===== src/rtl/fdiv_issue_ctrl_if.sv =====
// Handshake and divider-side bus for the divider issue controller.
// slave is the controller's view; master is the operand source, divider and result consumer.
interface fdiv_issue_ctrl_if;
  logic        in_valid;
  logic        in_ready;
  logic [31:0] in_a;
  logic [31:0] in_b;
  logic [31:0] div_DD;
  logic [31:0] div_DS;
  logic        div_control;
  logic [31:0] div_out;
  logic        div_exception;
  logic        div_zeroDiv;
  logic        out_valid;
  logic        out_ready;
  logic [31:0] out_result;
  logic        out_exception;
  logic        out_zeroDiv;
  logic        busy;
  logic [15:0] op_count;
  logic [7:0]  zdiv_count;

  modport slave (
    input  in_valid, in_a, in_b, div_out, div_exception, div_zeroDiv, out_ready,
    output in_ready, div_DD, div_DS, div_control, out_valid, out_result,
           out_exception, out_zeroDiv, busy, op_count, zdiv_count
  );

  modport master (
    output in_valid, in_a, in_b, div_out, div_exception, div_zeroDiv, out_ready,
    input  in_ready, div_DD, div_DS, div_control, out_valid, out_result,
           out_exception, out_zeroDiv, busy, op_count, zdiv_count
  );
endinterface


===== src/rtl/fdiv_issue_ctrl.sv =====
// Issue sequencer for the 32-bit FP divider: latch operands, pulse start, wait a
// fixed settle time, then capture the divider outputs into a held result register.
//
// state | meaning
// IDLE  | ready for an operand pair; div_DD/div_DS hold the last operands
// PULSE | div_control high for CTRL_WIDTH cycles
// WAIT  | div_control low, LATENCY-cycle settle countdown
// CAPT  | sample divider outputs once the result register is free
module fdiv_issue_ctrl #(
  parameter int LATENCY    = 100,
  parameter int CTRL_WIDTH = 1
) (
  input logic             clk,
  input logic             reset,
  fdiv_issue_ctrl_if.slave io
);

  localparam int MAXC  = (LATENCY > CTRL_WIDTH) ? LATENCY : CTRL_WIDTH;
  localparam int CNT_W = (MAXC > 1) ? $clog2(MAXC) : 1;
  localparam logic [CNT_W-1:0] PULSE_LOAD = CNT_W'(CTRL_WIDTH - 1);
  localparam logic [CNT_W-1:0] WAIT_LOAD  = CNT_W'(LATENCY - 1);

  typedef enum logic [1:0] {IDLE, PULSE, WAIT, CAPT} state_t;

  state_t           state, state_n;
  logic [CNT_W-1:0] cnt, cnt_n;
  logic             in_ready;
  logic             accept;
  logic             load;

  logic [31:0] div_dd_q, div_ds_q;
  logic        div_control_q;
  logic        busy_q;
  logic        out_valid_q;
  logic [31:0] out_result_q;
  logic        out_exception_q;
  logic        out_zerodiv_q;
  logic [15:0] op_count_q;
  logic [7:0]  zdiv_count_q;

  assign in_ready = (state == IDLE) && !reset;

  always_comb begin
    state_n = state;
    cnt_n   = cnt;
    accept  = 1'b0;
    load    = 1'b0;
    case (state)
      IDLE: begin
        if (io.in_valid && in_ready) begin
          accept  = 1'b1;
          cnt_n   = PULSE_LOAD;
          state_n = PULSE;
        end
      end
      PULSE: begin
        if (cnt == '0) begin
          cnt_n   = WAIT_LOAD;
          state_n = WAIT;
        end else begin
          cnt_n = cnt - CNT_W'(1);
        end
      end
      WAIT: begin
        if (cnt == '0) begin
          state_n = CAPT;
        end else begin
          cnt_n = cnt - CNT_W'(1);
        end
      end
      CAPT: begin
        // a result still waiting for its consumer blocks the capture
        if (!out_valid_q || io.out_ready) begin
          load    = 1'b1;
          state_n = IDLE;
        end
      end
      default: state_n = IDLE;
    endcase
  end

  always_ff @(posedge clk or posedge reset) begin
    if (reset) begin
      state <= IDLE;
      cnt   <= '0;
    end else begin
      state <= state_n;
      cnt   <= cnt_n;
    end
  end

  always_ff @(posedge clk or posedge reset) begin
    if (reset) begin
      div_dd_q        <= '0;
      div_ds_q        <= '0;
      div_control_q   <= 1'b0;
      busy_q          <= 1'b0;
      out_valid_q     <= 1'b0;
      out_result_q    <= '0;
      out_exception_q <= 1'b0;
      out_zerodiv_q   <= 1'b0;
      op_count_q      <= '0;
      zdiv_count_q    <= '0;
    end else begin
      div_control_q <= (state_n == PULSE);
      busy_q        <= (state_n != IDLE);
      if (accept) begin
        div_dd_q <= io.in_a;
        div_ds_q <= io.in_b;
      end
      if (load) begin
        out_valid_q     <= 1'b1;
        out_result_q    <= io.div_out;
        out_exception_q <= io.div_exception;
        out_zerodiv_q   <= io.div_zeroDiv;
        op_count_q      <= op_count_q + 16'd1;
        if (io.div_zeroDiv && (zdiv_count_q != 8'hFF)) begin
          zdiv_count_q <= zdiv_count_q + 8'd1;
        end
      end else if (out_valid_q && io.out_ready) begin
        out_valid_q <= 1'b0;
      end
    end
  end

  assign io.in_ready      = in_ready;
  assign io.div_DD        = div_dd_q;
  assign io.div_DS        = div_ds_q;
  assign io.div_control   = div_control_q;
  assign io.busy          = busy_q;
  assign io.out_valid     = out_valid_q;
  assign io.out_result    = out_result_q;
  assign io.out_exception = out_exception_q;
  assign io.out_zeroDiv   = out_zerodiv_q;
  assign io.op_count      = op_count_q;
  assign io.zdiv_count    = zdiv_count_q;

endmodule


===== src/flat_wrapper.sv =====
// flat-port wrapper written by rule: the top's interface ports become plain ports
module fdiv_issue_ctrl_flat 
#(
  parameter int LATENCY    = 100,
  parameter int CTRL_WIDTH = 1
)
  (clk, reset, io_in_valid, io_in_a, io_in_b, io_div_out, io_div_exception, io_div_zeroDiv, io_out_ready, io_in_ready, io_div_DD, io_div_DS, io_div_control, io_out_valid, io_out_result, io_out_exception, io_out_zeroDiv, io_busy, io_op_count, io_zdiv_count);
  fdiv_issue_ctrl_if io_i ();
  input logic clk;
  input logic reset;
  input wire logic [$bits(io_i.in_valid)-1:0] io_in_valid;
  input wire logic [$bits(io_i.in_a)-1:0] io_in_a;
  input wire logic [$bits(io_i.in_b)-1:0] io_in_b;
  input wire logic [$bits(io_i.div_out)-1:0] io_div_out;
  input wire logic [$bits(io_i.div_exception)-1:0] io_div_exception;
  input wire logic [$bits(io_i.div_zeroDiv)-1:0] io_div_zeroDiv;
  input wire logic [$bits(io_i.out_ready)-1:0] io_out_ready;
  output wire logic [$bits(io_i.in_ready)-1:0] io_in_ready;
  output wire logic [$bits(io_i.div_DD)-1:0] io_div_DD;
  output wire logic [$bits(io_i.div_DS)-1:0] io_div_DS;
  output wire logic [$bits(io_i.div_control)-1:0] io_div_control;
  output wire logic [$bits(io_i.out_valid)-1:0] io_out_valid;
  output wire logic [$bits(io_i.out_result)-1:0] io_out_result;
  output wire logic [$bits(io_i.out_exception)-1:0] io_out_exception;
  output wire logic [$bits(io_i.out_zeroDiv)-1:0] io_out_zeroDiv;
  output wire logic [$bits(io_i.busy)-1:0] io_busy;
  output wire logic [$bits(io_i.op_count)-1:0] io_op_count;
  output wire logic [$bits(io_i.zdiv_count)-1:0] io_zdiv_count;
  assign io_i.in_valid = io_in_valid;
  assign io_i.in_a = io_in_a;
  assign io_i.in_b = io_in_b;
  assign io_i.div_out = io_div_out;
  assign io_i.div_exception = io_div_exception;
  assign io_i.div_zeroDiv = io_div_zeroDiv;
  assign io_i.out_ready = io_out_ready;
  assign io_in_ready = io_i.in_ready;
  assign io_div_DD = io_i.div_DD;
  assign io_div_DS = io_i.div_DS;
  assign io_div_control = io_i.div_control;
  assign io_out_valid = io_i.out_valid;
  assign io_out_result = io_i.out_result;
  assign io_out_exception = io_i.out_exception;
  assign io_out_zeroDiv = io_i.out_zeroDiv;
  assign io_busy = io_i.busy;
  assign io_op_count = io_i.op_count;
  assign io_zdiv_count = io_i.zdiv_count;
  fdiv_issue_ctrl #(.LATENCY(LATENCY), .CTRL_WIDTH(CTRL_WIDTH)) u_core (.clk(clk), .reset(reset), .io(io_i));
endmodule

===== config.mk =====
export PLATFORM = asap7
export DESIGN_NAME = fdiv_issue_ctrl_flat
export DESIGN_NICKNAME = d
export VERILOG_FILES = /design/src/rtl/fdiv_issue_ctrl_if.sv /design/src/rtl/fdiv_issue_ctrl.sv /design/src/flat_wrapper.sv
export SDC_FILE = /design/constraint.sdc
export NUM_CORES = 1
export LEC_CHECK = 0
export ABC_AREA = 1
export BUFFER_PORTS_ARGS = -buffer_cell BUFx2_ASAP7_75t_R
export CORE_MARGIN = 3
export CORE_UTILIZATION = 49
export CORNER = BC
export CTS_BUF_LIST = BUFx8_ASAP7_75t_R
export DETAILED_ROUTE_END_ITERATION = 10
export PLACE_DENSITY = 0.88
export RECOVER_POWER = 100
export SLEW_MARGIN = 10
export SYNTH_ARGS = -nofsm -noshare
export SYNTH_HDL_FRONTEND = slang
export SYNTH_SLANG_ARGS = --single-unit

===== constraint.sdc =====
# times in ps, capacitances in fF
create_clock -name clk -period 286 [get_ports clk]
set_clock_uncertainty 10 [all_clocks]
set_input_delay 42.9 -clock clk [delete_from_list [all_inputs] [get_ports clk]]
set_output_delay 42.9 -clock clk [all_outputs]
set_load 0.5 [all_outputs]

==> results.txt, run 1 <==
Status - finished with violations
Failing checks - max-capacitance violations, max-slew violations
DR pass1 iterations - 4
Worst Path Max Fanout - 56
Final net count - 1,135
Area grow syn2layout - 33.2%
Critical R2R Capture - u_core.io.div_DS[26]$_DFFE_PP0P_
Reg clk slew, reported paths - 15 ps
Final Hold Fails - 0
Setup slack at placement - 40.9 ps
N_diodes - 0
Period utilisation layout - 94.1%
Post-Syn Instances - 639
Max_cap viols - 1
Port Buffer Count - 227
Global-route wire length before repair - 3.74 mm
# IOs - 228
Slew Viols, Final - 54
Post-CTS Setup Inserts - 0
DR vias - 7,033
GP Congestion - 0.570
Top Layer Used - M5
Mapped Area - 91.9 um^2
CTS buffer count - 17
Fill count - 927
Die span in x - 19.7 um
Placed cells - 1,078
Design area - 122 um^2
Commonest non-fill, non-tap cell in the layout - BUFx2
Total track usage - 7.74%
Aggregate global routing overflow - 0
Post-Layout Cell Count - 1,144
DP Area - 116 um^2
Crit path capture type - register
Core Area - 181 um^2
Required @ worst endpoint - 308 ps
Layout Utilization - 67.7%
Starting Density - 50.9%
DRT antenna net count - 0
CP startpoint kind - register
Transition time of the tightest slew-check pin - 337 ps
Total detailed-routing wirelength - 2.52 mm
M4 WL - 298 um
Clock Latency Late Sink - 47 ps
Worst R2R Start - u_core.state[0]$_DFF_PP0_
Vias in the first global route - 6,544
Routed length per instance - 2.21 um
Max Freq - 3720 MHz
Power Dens Cells - 27,700 nW/um^2
Layout cell share with drive strength beyond 1 - 35.6%
DR iter-0 viols - 179
#FFs+latches synth - 134
TritonCTS clock tree - done
M2 WL - 750 um
Hold Path Sink - u_core.io.div_DD[28]$_DFFE_PP0P_
Hold Startpoint - io_in_a[28]
Root Driver - BUFx8
Tmin final - 269 ps
Kind of critical path - register to register
Dpl hpwl - 2.00 mm
Commonest non-fill, non-tap cells in the layout - BUFx2 (268), INVx1 (143), DFFASRHQNx1 (134), TIEHIx1 (134), AO21x1 (102)
Crit path DAT - 291 ps
Via density - 6.15
DR WL M3 - 1.20 mm
RSZ-0062 raised after global routing - false
DIE AREA - 388 um^2
Synth Warn # - 1
Largest net degree at the start of global routing - 65
Chip Height - 19.7 um
Hold Path Class - primary input to register
Setup WS post-layout - 16.9 ps
Drc violations - 0
Worst Hold Depth - 3
Max_slew headroom - -5.19%
Final setup fails - 0
H-tree depth - 4
Mapped Avg Cell Area - 0.144 um^2
FF-to-FF path depth - 5
Total clock sinks - 134
Worst reg2reg setup slack - 17 ps
Sequential-to-total area share from yosys stat - 55.2%
Synth unique cells - 28
Cell Rows - 49
Maximum vdd drop - 0.00644 V
Sum Neg Setup Slack - 0 ps
Leak - 57.4 nW
CTS max path bufs - 2
==> cells by family after synthesis <==
kind of cell	synth area share, %
other cells	0.0476
xor+xnor	3.33
buf+inv	9.25
simple gates	19.5
compound gates	12.6
flops	55.2
==> cell usage after synthesis <==
master | n | area, um^2
NAND3x1 | 5 | 0.802
OA21x2 | 4 | 0.408
AO21x1 | 102 | 8.92
XOR2x2 | 18 | 2.89
AND2x4 | 1 | 0.146
NOR3x1 | 5 | 0.802
AND3x1 | 69 | 6.04
AOI21x1 | 12 | 1.40
NOR2x2 | 3 | 0.437
BUFx3 | 1 | 0.0875
DFFASRHQNx1 | 134 | 50.8
INVx3 | 1 | 0.0729
BUFx6f | 1 | 0.146
AND2x2 | 38 | 3.32
INVx1 | 140 | 6.12
AND4x2 | 1 | 0.117
NAND3x2 | 1 | 0.292
OR2x2 | 1 | 0.0875
XOR2x1 | 1 | 0.175
TIEHIx1 | 1 | 0.0437
BUFx2 | 26 | 1.90
OAI21x1 | 6 | 0.700
NOR2x1 | 26 | 2.27
NAND2x2 | 5 | 0.729
OR3x1 | 3 | 0.262
INVx2 | 3 | 0.175
AOI211x1 | 1 | 0.175
NAND2x1 | 30 | 2.62
==> power by group <==
group	internal, mW	total (mW)	switching, mW
clock network	0.298	0.599	0.301
logic	0.781	1.53	0.747
registers	1.13	1.27	0.138
==> metal layers <==
| layer | GRT usage, % | vias up |
|---|---|---|
| M5 | 4.76 | 0 |
| M1 | - | 2618 |
| M6 | 0 | 0 |
| M3 | 15.5 | 499 |
| M2 | 13.8 | 3733 |
| M4 | 4.00 | 183 |
| M7 | 0 | - |
==> through the flow <==
| step | total power, mW | hold WS, ps |
|---|---|---|
| floorplan | 2.33 | 28.1 |
| global placement | 2.80 | 29.2 |
| detailed placement | 2.82 | 30.3 |
| CTS | 3.43 | 4.76 |
| global route | 3.53 | 2.66 |
| finish | 3.39 | 5.36 |
==> worst max-delay path, cell delays in order (launching register included) <==
cell and delay, ps:
DFFASRHQNx1 61, NAND2x2 17, NOR2x2 20, BUFx2 59
AND3x1 36, AO21x1 13
==> flip-flops by register name, indices dropped and copies added, names as in the netlist, 2 cells and up <==
| name | flops |
|---|---|
| u_core.cnt | 7 |
| u_core.io.zdiv_count | 8 |
| u_core.state | 2 |
| u_core.io.op_count | 16 |
| u_core.io.div_DS | 32 |
| u_core.io.div_DD | 32 |
| u_core.io.out_result | 32 |
==> what timing repair did <==
| item | in CTS | in global routing |
|---|---|---|
| setup endpoints to repair | 0 | 0 |
| hold endpoints to repair | 34 | 0 |
| hold buffers | 34 | 0 |
| gates resized for setup | 0 | 0 |
==> final cells by class <==
type	instances	area, um^2	share of cell area [%]
Inverter	144	6.34	5.18
Clock inverter	15	1.49	1.21
Sequential cell	134	50.8	41.5
Tap cell	98	2.86	2.33
Tie cell	134	5.86	4.79
Clock buffer	17	2.97	2.43
Multi-Input combinational cell	332	32.3	26.4
Timing Repair Buffer	270	19.8	16.1
==> worst max path at each step <==
stage / from / to
global placement: u_core.state[0]$_DFF_PP0_ / u_core.cnt[3]$_DFFE_PP0P_
detailed placement: u_core.state[0]$_DFF_PP0_ / u_core.cnt[2]$_DFFE_PP0P_
finish: u_core.state[0]$_DFF_PP0_ / u_core.io.div_DS[26]$_DFFE_PP0P_
global route: u_core.state[0]$_DFF_PP0_ / u_core.io.div_DS[27]$_DFFE_PP0P_
CTS: u_core.state[0]$_DFF_PP0_ / u_core.cnt[5]$_DFFE_PP0P_
floorplan: u_core.state[0]$_DFF_PP0_ / u_core.io.op_count[14]$_DFFE_PP0P_
Power figures use the tool's default switching activity.
==> run 2, diff against run 1 <==
--- a/config.mk
+++ b/config.mk
@@ -5,14 +5,13 @@
 export SDC_FILE = /design/constraint.sdc
 export NUM_CORES = 1
 export LEC_CHECK = 0
-export ABC_AREA = 1
 export BUFFER_PORTS_ARGS = -buffer_cell BUFx2_ASAP7_75t_R
 export CORE_MARGIN = 3
-export CORE_UTILIZATION = 49
+export CORE_UTILIZATION = 48
 export CORNER = BC
 export CTS_BUF_LIST = BUFx8_ASAP7_75t_R
 export DETAILED_ROUTE_END_ITERATION = 10
-export PLACE_DENSITY = 0.88
+export PLACE_DENSITY = 0.87
 export RECOVER_POWER = 100
 export SLEW_MARGIN = 10
 export SYNTH_ARGS = -nofsm -noshare
==> results.txt, run 2 <==
Status - finished with violations
Failing checks - max-capacitance violations, max-slew violations
Maximum vdd drop - 0.00666 V
Area grow syn2layout - 35.8%
Mapped Area - 90.7 um^2
P_int - 2.41 mW
Via density - 6.05
Vias in the first global route - 6,563
Power Dens Cells - 29,100 nW/um^2
Max Freq - 3940 MHz
DIE AREA - 390 um^2
Tmin final - 254 ps
Period utilisation layout - 88.8%
Leak - 60.5 nW
TritonCTS clock tree - done
RSZ-0062 raised after global routing - false
CTS max path bufs - 2
M2 WL - 765 um
Cell Rows - 50
Dpl hpwl - 1.92 mm
Final setup fails - 0
FF-to-FF path depth - 6
Sequential-to-total area share from yosys stat - 56.0%
Mapped Avg Cell Area - 0.149 um^2
Flop pwr share - 40.1%
CTS buffer count - 17
Port Buffer Count - 227
Sw frac - 32.8%
Drc violations - 0
Die span in x - 19.7 um
Clock share of power - 16.7%
Final net count - 1,136
Total clock sinks - 134
Chip Height - 19.7 um
Max_slew headroom - -43.1%
Synth unique cells - 31
M4 WL - 448 um
Commonest non-fill, non-tap cell in the layout - BUFx2
Routed length per instance - 2.16 um
#FFs+latches synth - 134
Psw - 1.18 mW
Hold Path Class - primary input to register
Post-CTS Setup Inserts - 0
Area contributors post-synth - DFFASRHQNx1 (56%), OA21x2 (11%), INVx1 (6.6%)
Aggregate global routing overflow - 0
Slew Viols, Final - 135
Top_reg_cell synth - DFFASRHQNx1
Starting Density - 49.0%
Post-CTS Hold Buffers - 65
Root Driver - BUFx8
Max_cap viols - 1
Yosys top cell area share - 56.0%
DR iter-0 viols - 142
DR pass1 iterations - 2
DR vias - 6,935
Worst Setup SP - u_core.state[1]$_DFF_PP0_
GRT M4 Usage - 5.57%
Final Hold Fails - 0
N_diodes - 0
Global-route wire length before repair - 3.72 mm
Transition time of the tightest slew-check pin - 458 ps
Top-count cell post-synth - INVx1
DRT antenna net count - 0
Grt M3 use - 13.8%
Worst Path Max Fanout - 37
Async SR Flop Fraction - 100%
Total detailed-routing wirelength - 2.48 mm
Synth area leader - DFFASRHQNx1
Crit path capture type - register
Logic gate share of total power - 43.1%
Critical R2R Capture - u_core.io.div_DS[23]$_DFFE_PP0P_
Worst R2R Start - u_core.state[1]$_DFF_PP0_
# IOs - 228
GR M2 Demand/Resource - 14.9%
Layout cell share with drive strength beyond 1 - 44.9%
Core Area - 185 um^2
Total track usage - 7.63%
Capture point of the critical path - u_core.io.div_DS[23]$_DFFE_PP0P_
Commonest non-fill, non-tap cells in the layout - BUFx2 (298), INVx1 (136), DFFASRHQNx1 (134), TIEHIx1 (134), OA21x2 (101)
Post-synth top cells - INVx1 (137), DFFASRHQNx1 (134), OA21x2 (101)
Clock Latency Late Sink - 47 ps
Reg clk slew, reported paths - 12 ps
Cts repair resizes - 0
H-tree depth - 4
GP Congestion - 0.563
Synth Warn # - 1
Largest net degree at the start of global routing - 135
Post-Syn Instances - 608
Worst hold slack - 2.41 ps
Kind of critical path - register to register
DR WL M3 - 1.07 mm
Crit path DAT - 277 ps
CP startpoint kind - register
Worst reg2reg setup slack - 32 ps
Required @ worst endpoint - 309 ps
Design Power - 3.59 mW
Top Usage Layer GRT - M2
Sum Neg Setup Slack - 0 ps
==> run 2: changes by cell type after synthesis, sizes merged, moves of 32 or more <==
cell,previous run,this run
NAND2,35,67
AND2,39,5
OA21,4,101
AO21,102,6
OR3,3,48
AND3,69,3
==> run 2: worst min path at each step <==
stage	start	end	slack, ps	depth (start not counted)
2_1_floorplan	io_out_ready	u_core.io.out_valid$_DFFE_PP0P_	29	1
3_3_place_gp	u_core.io.op_count[15]$_DFFE_PP0P_	u_core.io.op_count[15]$_DFFE_PP0P_	32	2
3_5_place_dp	u_core.io.out_valid$_DFFE_PP0P_	u_core.io.out_valid$_DFFE_PP0P_	33	1
4_1_cts	io_in_valid	u_core.io.busy$_DFF_PP0_	0.1	2
5_1_grt	io_in_valid	u_core.io.busy$_DFF_PP0_	0.4	2
6_report	io_in_valid	u_core.io.busy$_DFF_PP0_	2	2
==> run 2: worst max-delay path, cell delays in order (launching register included) <==
cell and delay, ps:
DFFASRHQNx1 45, BUFx3 24, NAND2x1 14, OR3x1 56
BUFx6f 40, NAND2x1 15, OA21x2 17
==> run 2: power groups by stage <==
stage | clock (mW) | sequential [mW] | combinational, mW
after global placement | 0 | 1.44 | 1.52
after floorplan | 0 | 1.41 | 1.08
after global routing | 0.630 | 1.46 | 1.64
after CTS | 0.608 | 1.43 | 1.57
after detailed placement | 0 | 1.45 | 1.54
final | 0.600 | 1.44 | 1.55
==> run 2: cell families after synthesis <==
kind of cell / share of synthesized area (%)
DFF: 56.0
AOI/OAI and AO/OA: 14.6
and+or+nand+nor: 16.0
other: 0.0482
buffers and inverters: 9.77
xor gates and xnor gates: 3.60
==> run 2: area by class of cell <==
cell class / instances / area, um^2
Fill cell: 937 / 62.0
Tie cell: 134 / 5.86
Sequential cell: 134 / 50.8
Multi-Input combinational cell: 306 / 31.0
Clock buffer: 19 / 3.32
Timing Repair Buffer: 304 / 22.3
Tap cell: 100 / 2.92
Inverter: 137 / 6.02
Clock inverter: 13 / 0.962
==> run 2: routing by layer <==
layer	up-vias	share of wire (%)
M1	2610	-
M2	3654	31
M3	540	43
M4	127	18
M5	4	7.7
M6	0	0
M7	-	0
==> run 2: through the flow <==
step	util [%]	std cells	cell area, um^2	setup WS [ps]
global route	66.5	1147	123	23.4
finish	66.5	1147	123	32.1
floorplan	-	741	96.6	45.5
CTS	66.6	1147	123	53.8
detailed placement	61.8	1050	114	56.9
global placement	61.8	1050	114	59.4
==> run 3, diff against run 2 <==
--- a/config.mk
+++ b/config.mk
@@ -11,7 +11,8 @@
 export CORNER = BC
 export CTS_BUF_LIST = BUFx8_ASAP7_75t_R
 export DETAILED_ROUTE_END_ITERATION = 10
-export PLACE_DENSITY = 0.87
+export GPL_TIMING_DRIVEN = 0
+export PLACE_DENSITY = 0.81
 export RECOVER_POWER = 100
 export SLEW_MARGIN = 10
 export SYNTH_ARGS = -nofsm -noshare
==> results.txt, run 3 (same netlist as run 2, synthesis figures left out) <==
Status - complete, no violations
CTS buffer count - 17
Die span in x - 19.7 um
# IOs - 228
CP Buf/Inv Count - 3
N_diodes - 0
Slowest stage delay, CP - 42 ps
Aggregate global routing overflow - 0
DRT antenna net count - 0
Commonest non-fill, non-tap cells in the layout - BUFx2 (320), INVx1 (138), DFFASRHQNx1 (134), TIEHIx1 (134), OA21x2 (101)
CP top delay family - buffers and inverters
Layout Utilization - 67.5%
CP most frequent cell - BUFx2
Dpl hpwl - 1.99 mm
Post-CTS Setup Inserts - 0
Required @ worst endpoint - 308 ps
Worst R2R Start - u_core.state[1]$_DFF_PP0_
Total track usage - 7.74%
Layout cell share with drive strength beyond 1 - 45.8%
CP startpoint kind - register
Vias in the first global route - 6,522
Port Buffer Count - 227
Clock Latency Late Sink - 48 ps
Final Hold Fails - 0
Area grow syn2layout - 37.8%
Maximum vdd drop - 0.00784 V
Drc violations - 0
DIE AREA - 390 um^2
Global-route wire length before repair - 3.77 mm
Design Power - 3.64 mW
Crit path DAT - 255 ps
Total clock sinks - 134
Via density - 6.09
Largest net degree at the start of global routing - 40
Slowest cell on crit path - DFFASRHQNx1
Tmin final - 233 ps
Worst Hold Depth - 2
Hold Path Sink - u_core.io.busy$_DFF_PP0_
Routed length per instance - 2.17 um
Slew Viols, Final - 0
Max_cap viols - 0
Total detailed-routing wirelength - 2.54 mm
Root Driver - BUFx8
Kind of critical path - register to register
Critical R2R Capture - u_core.io.div_DS[11]$_DFFE_PP0P_
M2 WL - 826 um
Commonest non-fill, non-tap cell in the layout - BUFx2
Core Area - 185 um^2
Critical path, cell by cell - BUFx2, NAND2x1, OR3x1, BUFx2, BUFx2, NAND2x1, OA21x2
M4 WL - 428 um
DR vias - 7,117
Final setup fails - 0
Worst Path Max Fanout - 10
DR pass1 iterations - 3
Worst reg2reg setup slack - 53 ps
Max_slew headroom - 35.9%
Chip Height - 19.7 um
Crit path capture type - register
GP Congestion - 0.549
RSZ-0062 raised after global routing - false
Hold Startpoint - io_in_valid
CTS max path bufs - 2
DR WL M3 - 1.08 mm
Final net count - 1,157
Max Freq - 4290 MHz
Period utilisation layout - 81.5%
Sum Neg Setup Slack - 0 ps
TritonCTS clock tree - done
Hold Path Class - primary input to register
FF-to-FF path depth - 7
DR iter-0 viols - 200
Leak - 62.2 nW
Reg clk slew, reported paths - 12 ps
Power Dens Cells - 29,100 nW/um^2
H-tree depth - 4
Cell Rows - 50
Starting Density - 49.0%
Transition time of the tightest slew-check pin - 205 ps
## run 3: cell count changes in the layout (fill, tap and decap cells not counted), moves of 2 or more
cell   delta
BUFx2    +22
INVx1     +2
BUFx8     +2
INVx2     -5
## run 3: power by group
| group | total, mW | switching (mW) | internal (mW) |
|---|---|---|---|
| Sequential | 1.42 | 0.218 | 1.20 |
| Combinational | 1.59 | 0.687 | 0.899 |
| Clock | 0.637 | 0.287 | 0.351 |
| Total | 3.64 | 1.19 | 2.45 |
## run 3: area by class of cell
| cell class | instances | area, um^2 |
|---|---|---|
| fill | 952 | 60.1 |
| tap | 100 | 2.92 |
| multi-input combinational | 306 | 30.9 |
| inverter | 137 | 5.99 |
| timing repair buffer | 295 | 21.8 |
| buffer | 30 | 2.25 |
| tie | 134 | 5.86 |
| clock buffer | 21 | 3.67 |
| clock inverter | 11 | 0.889 |
| sequential | 134 | 50.8 |
## run 3: stage by stage
stage	cell area, um^2	hold WS, ps	std cells	worst slack [ps]
floorplan	96.6	28.6	741	45.5
global placement	116	31.8	1068	4.98
detailed placement	117	32.4	1071	73.4
CTS	126	1.50	1168	67.0
global route	125	1.37	1168	36.9
finish	125	3.63	1168	52.8
## run 3: per-layer routing
layer  vias to the layer above  track usage (%)  share of wire, %
M6                           0                0                 0
M2                        3776             15.5                33
M5                           0             4.08               8.1
M3                         551             13.6                42
M7                           -                0                 0
M1                        2650                -                 -
M4                         140             5.29                17
## run 3: what timing repair did
action,4_1_cts,5_1_grt
setup endpoints to repair,0,0
hold buffers,65,0
resized for setup,0,0
hold endpoints to repair,65,0
## run 3: worst max path at each step
| stage | start | endpoint | slack, ps | depth (start not counted) |
|---|---|---|---|---|
| after floorplan | reset | u_core.cnt[1]$_DFFE_PP0P_ | 45 | 4 |
| after global placement | reset | u_core.cnt[5]$_DFFE_PP0P_ | 5 | 5 |
| after detailed placement | io_out_ready | u_core.io.out_result[24]$_DFFE_PP0P_ | 73 | 7 |
| after CTS | u_core.state[1]$_DFF_PP0_ | io_in_ready | 67 | 4 |
| after global routing | reset | u_core.io.div_DD[24]$_DFFE_PP0P_ | 37 | 4 |
| final | u_core.state[1]$_DFF_PP0_ | u_core.io.div_DS[11]$_DFFE_PP0P_ | 53 | 7 |
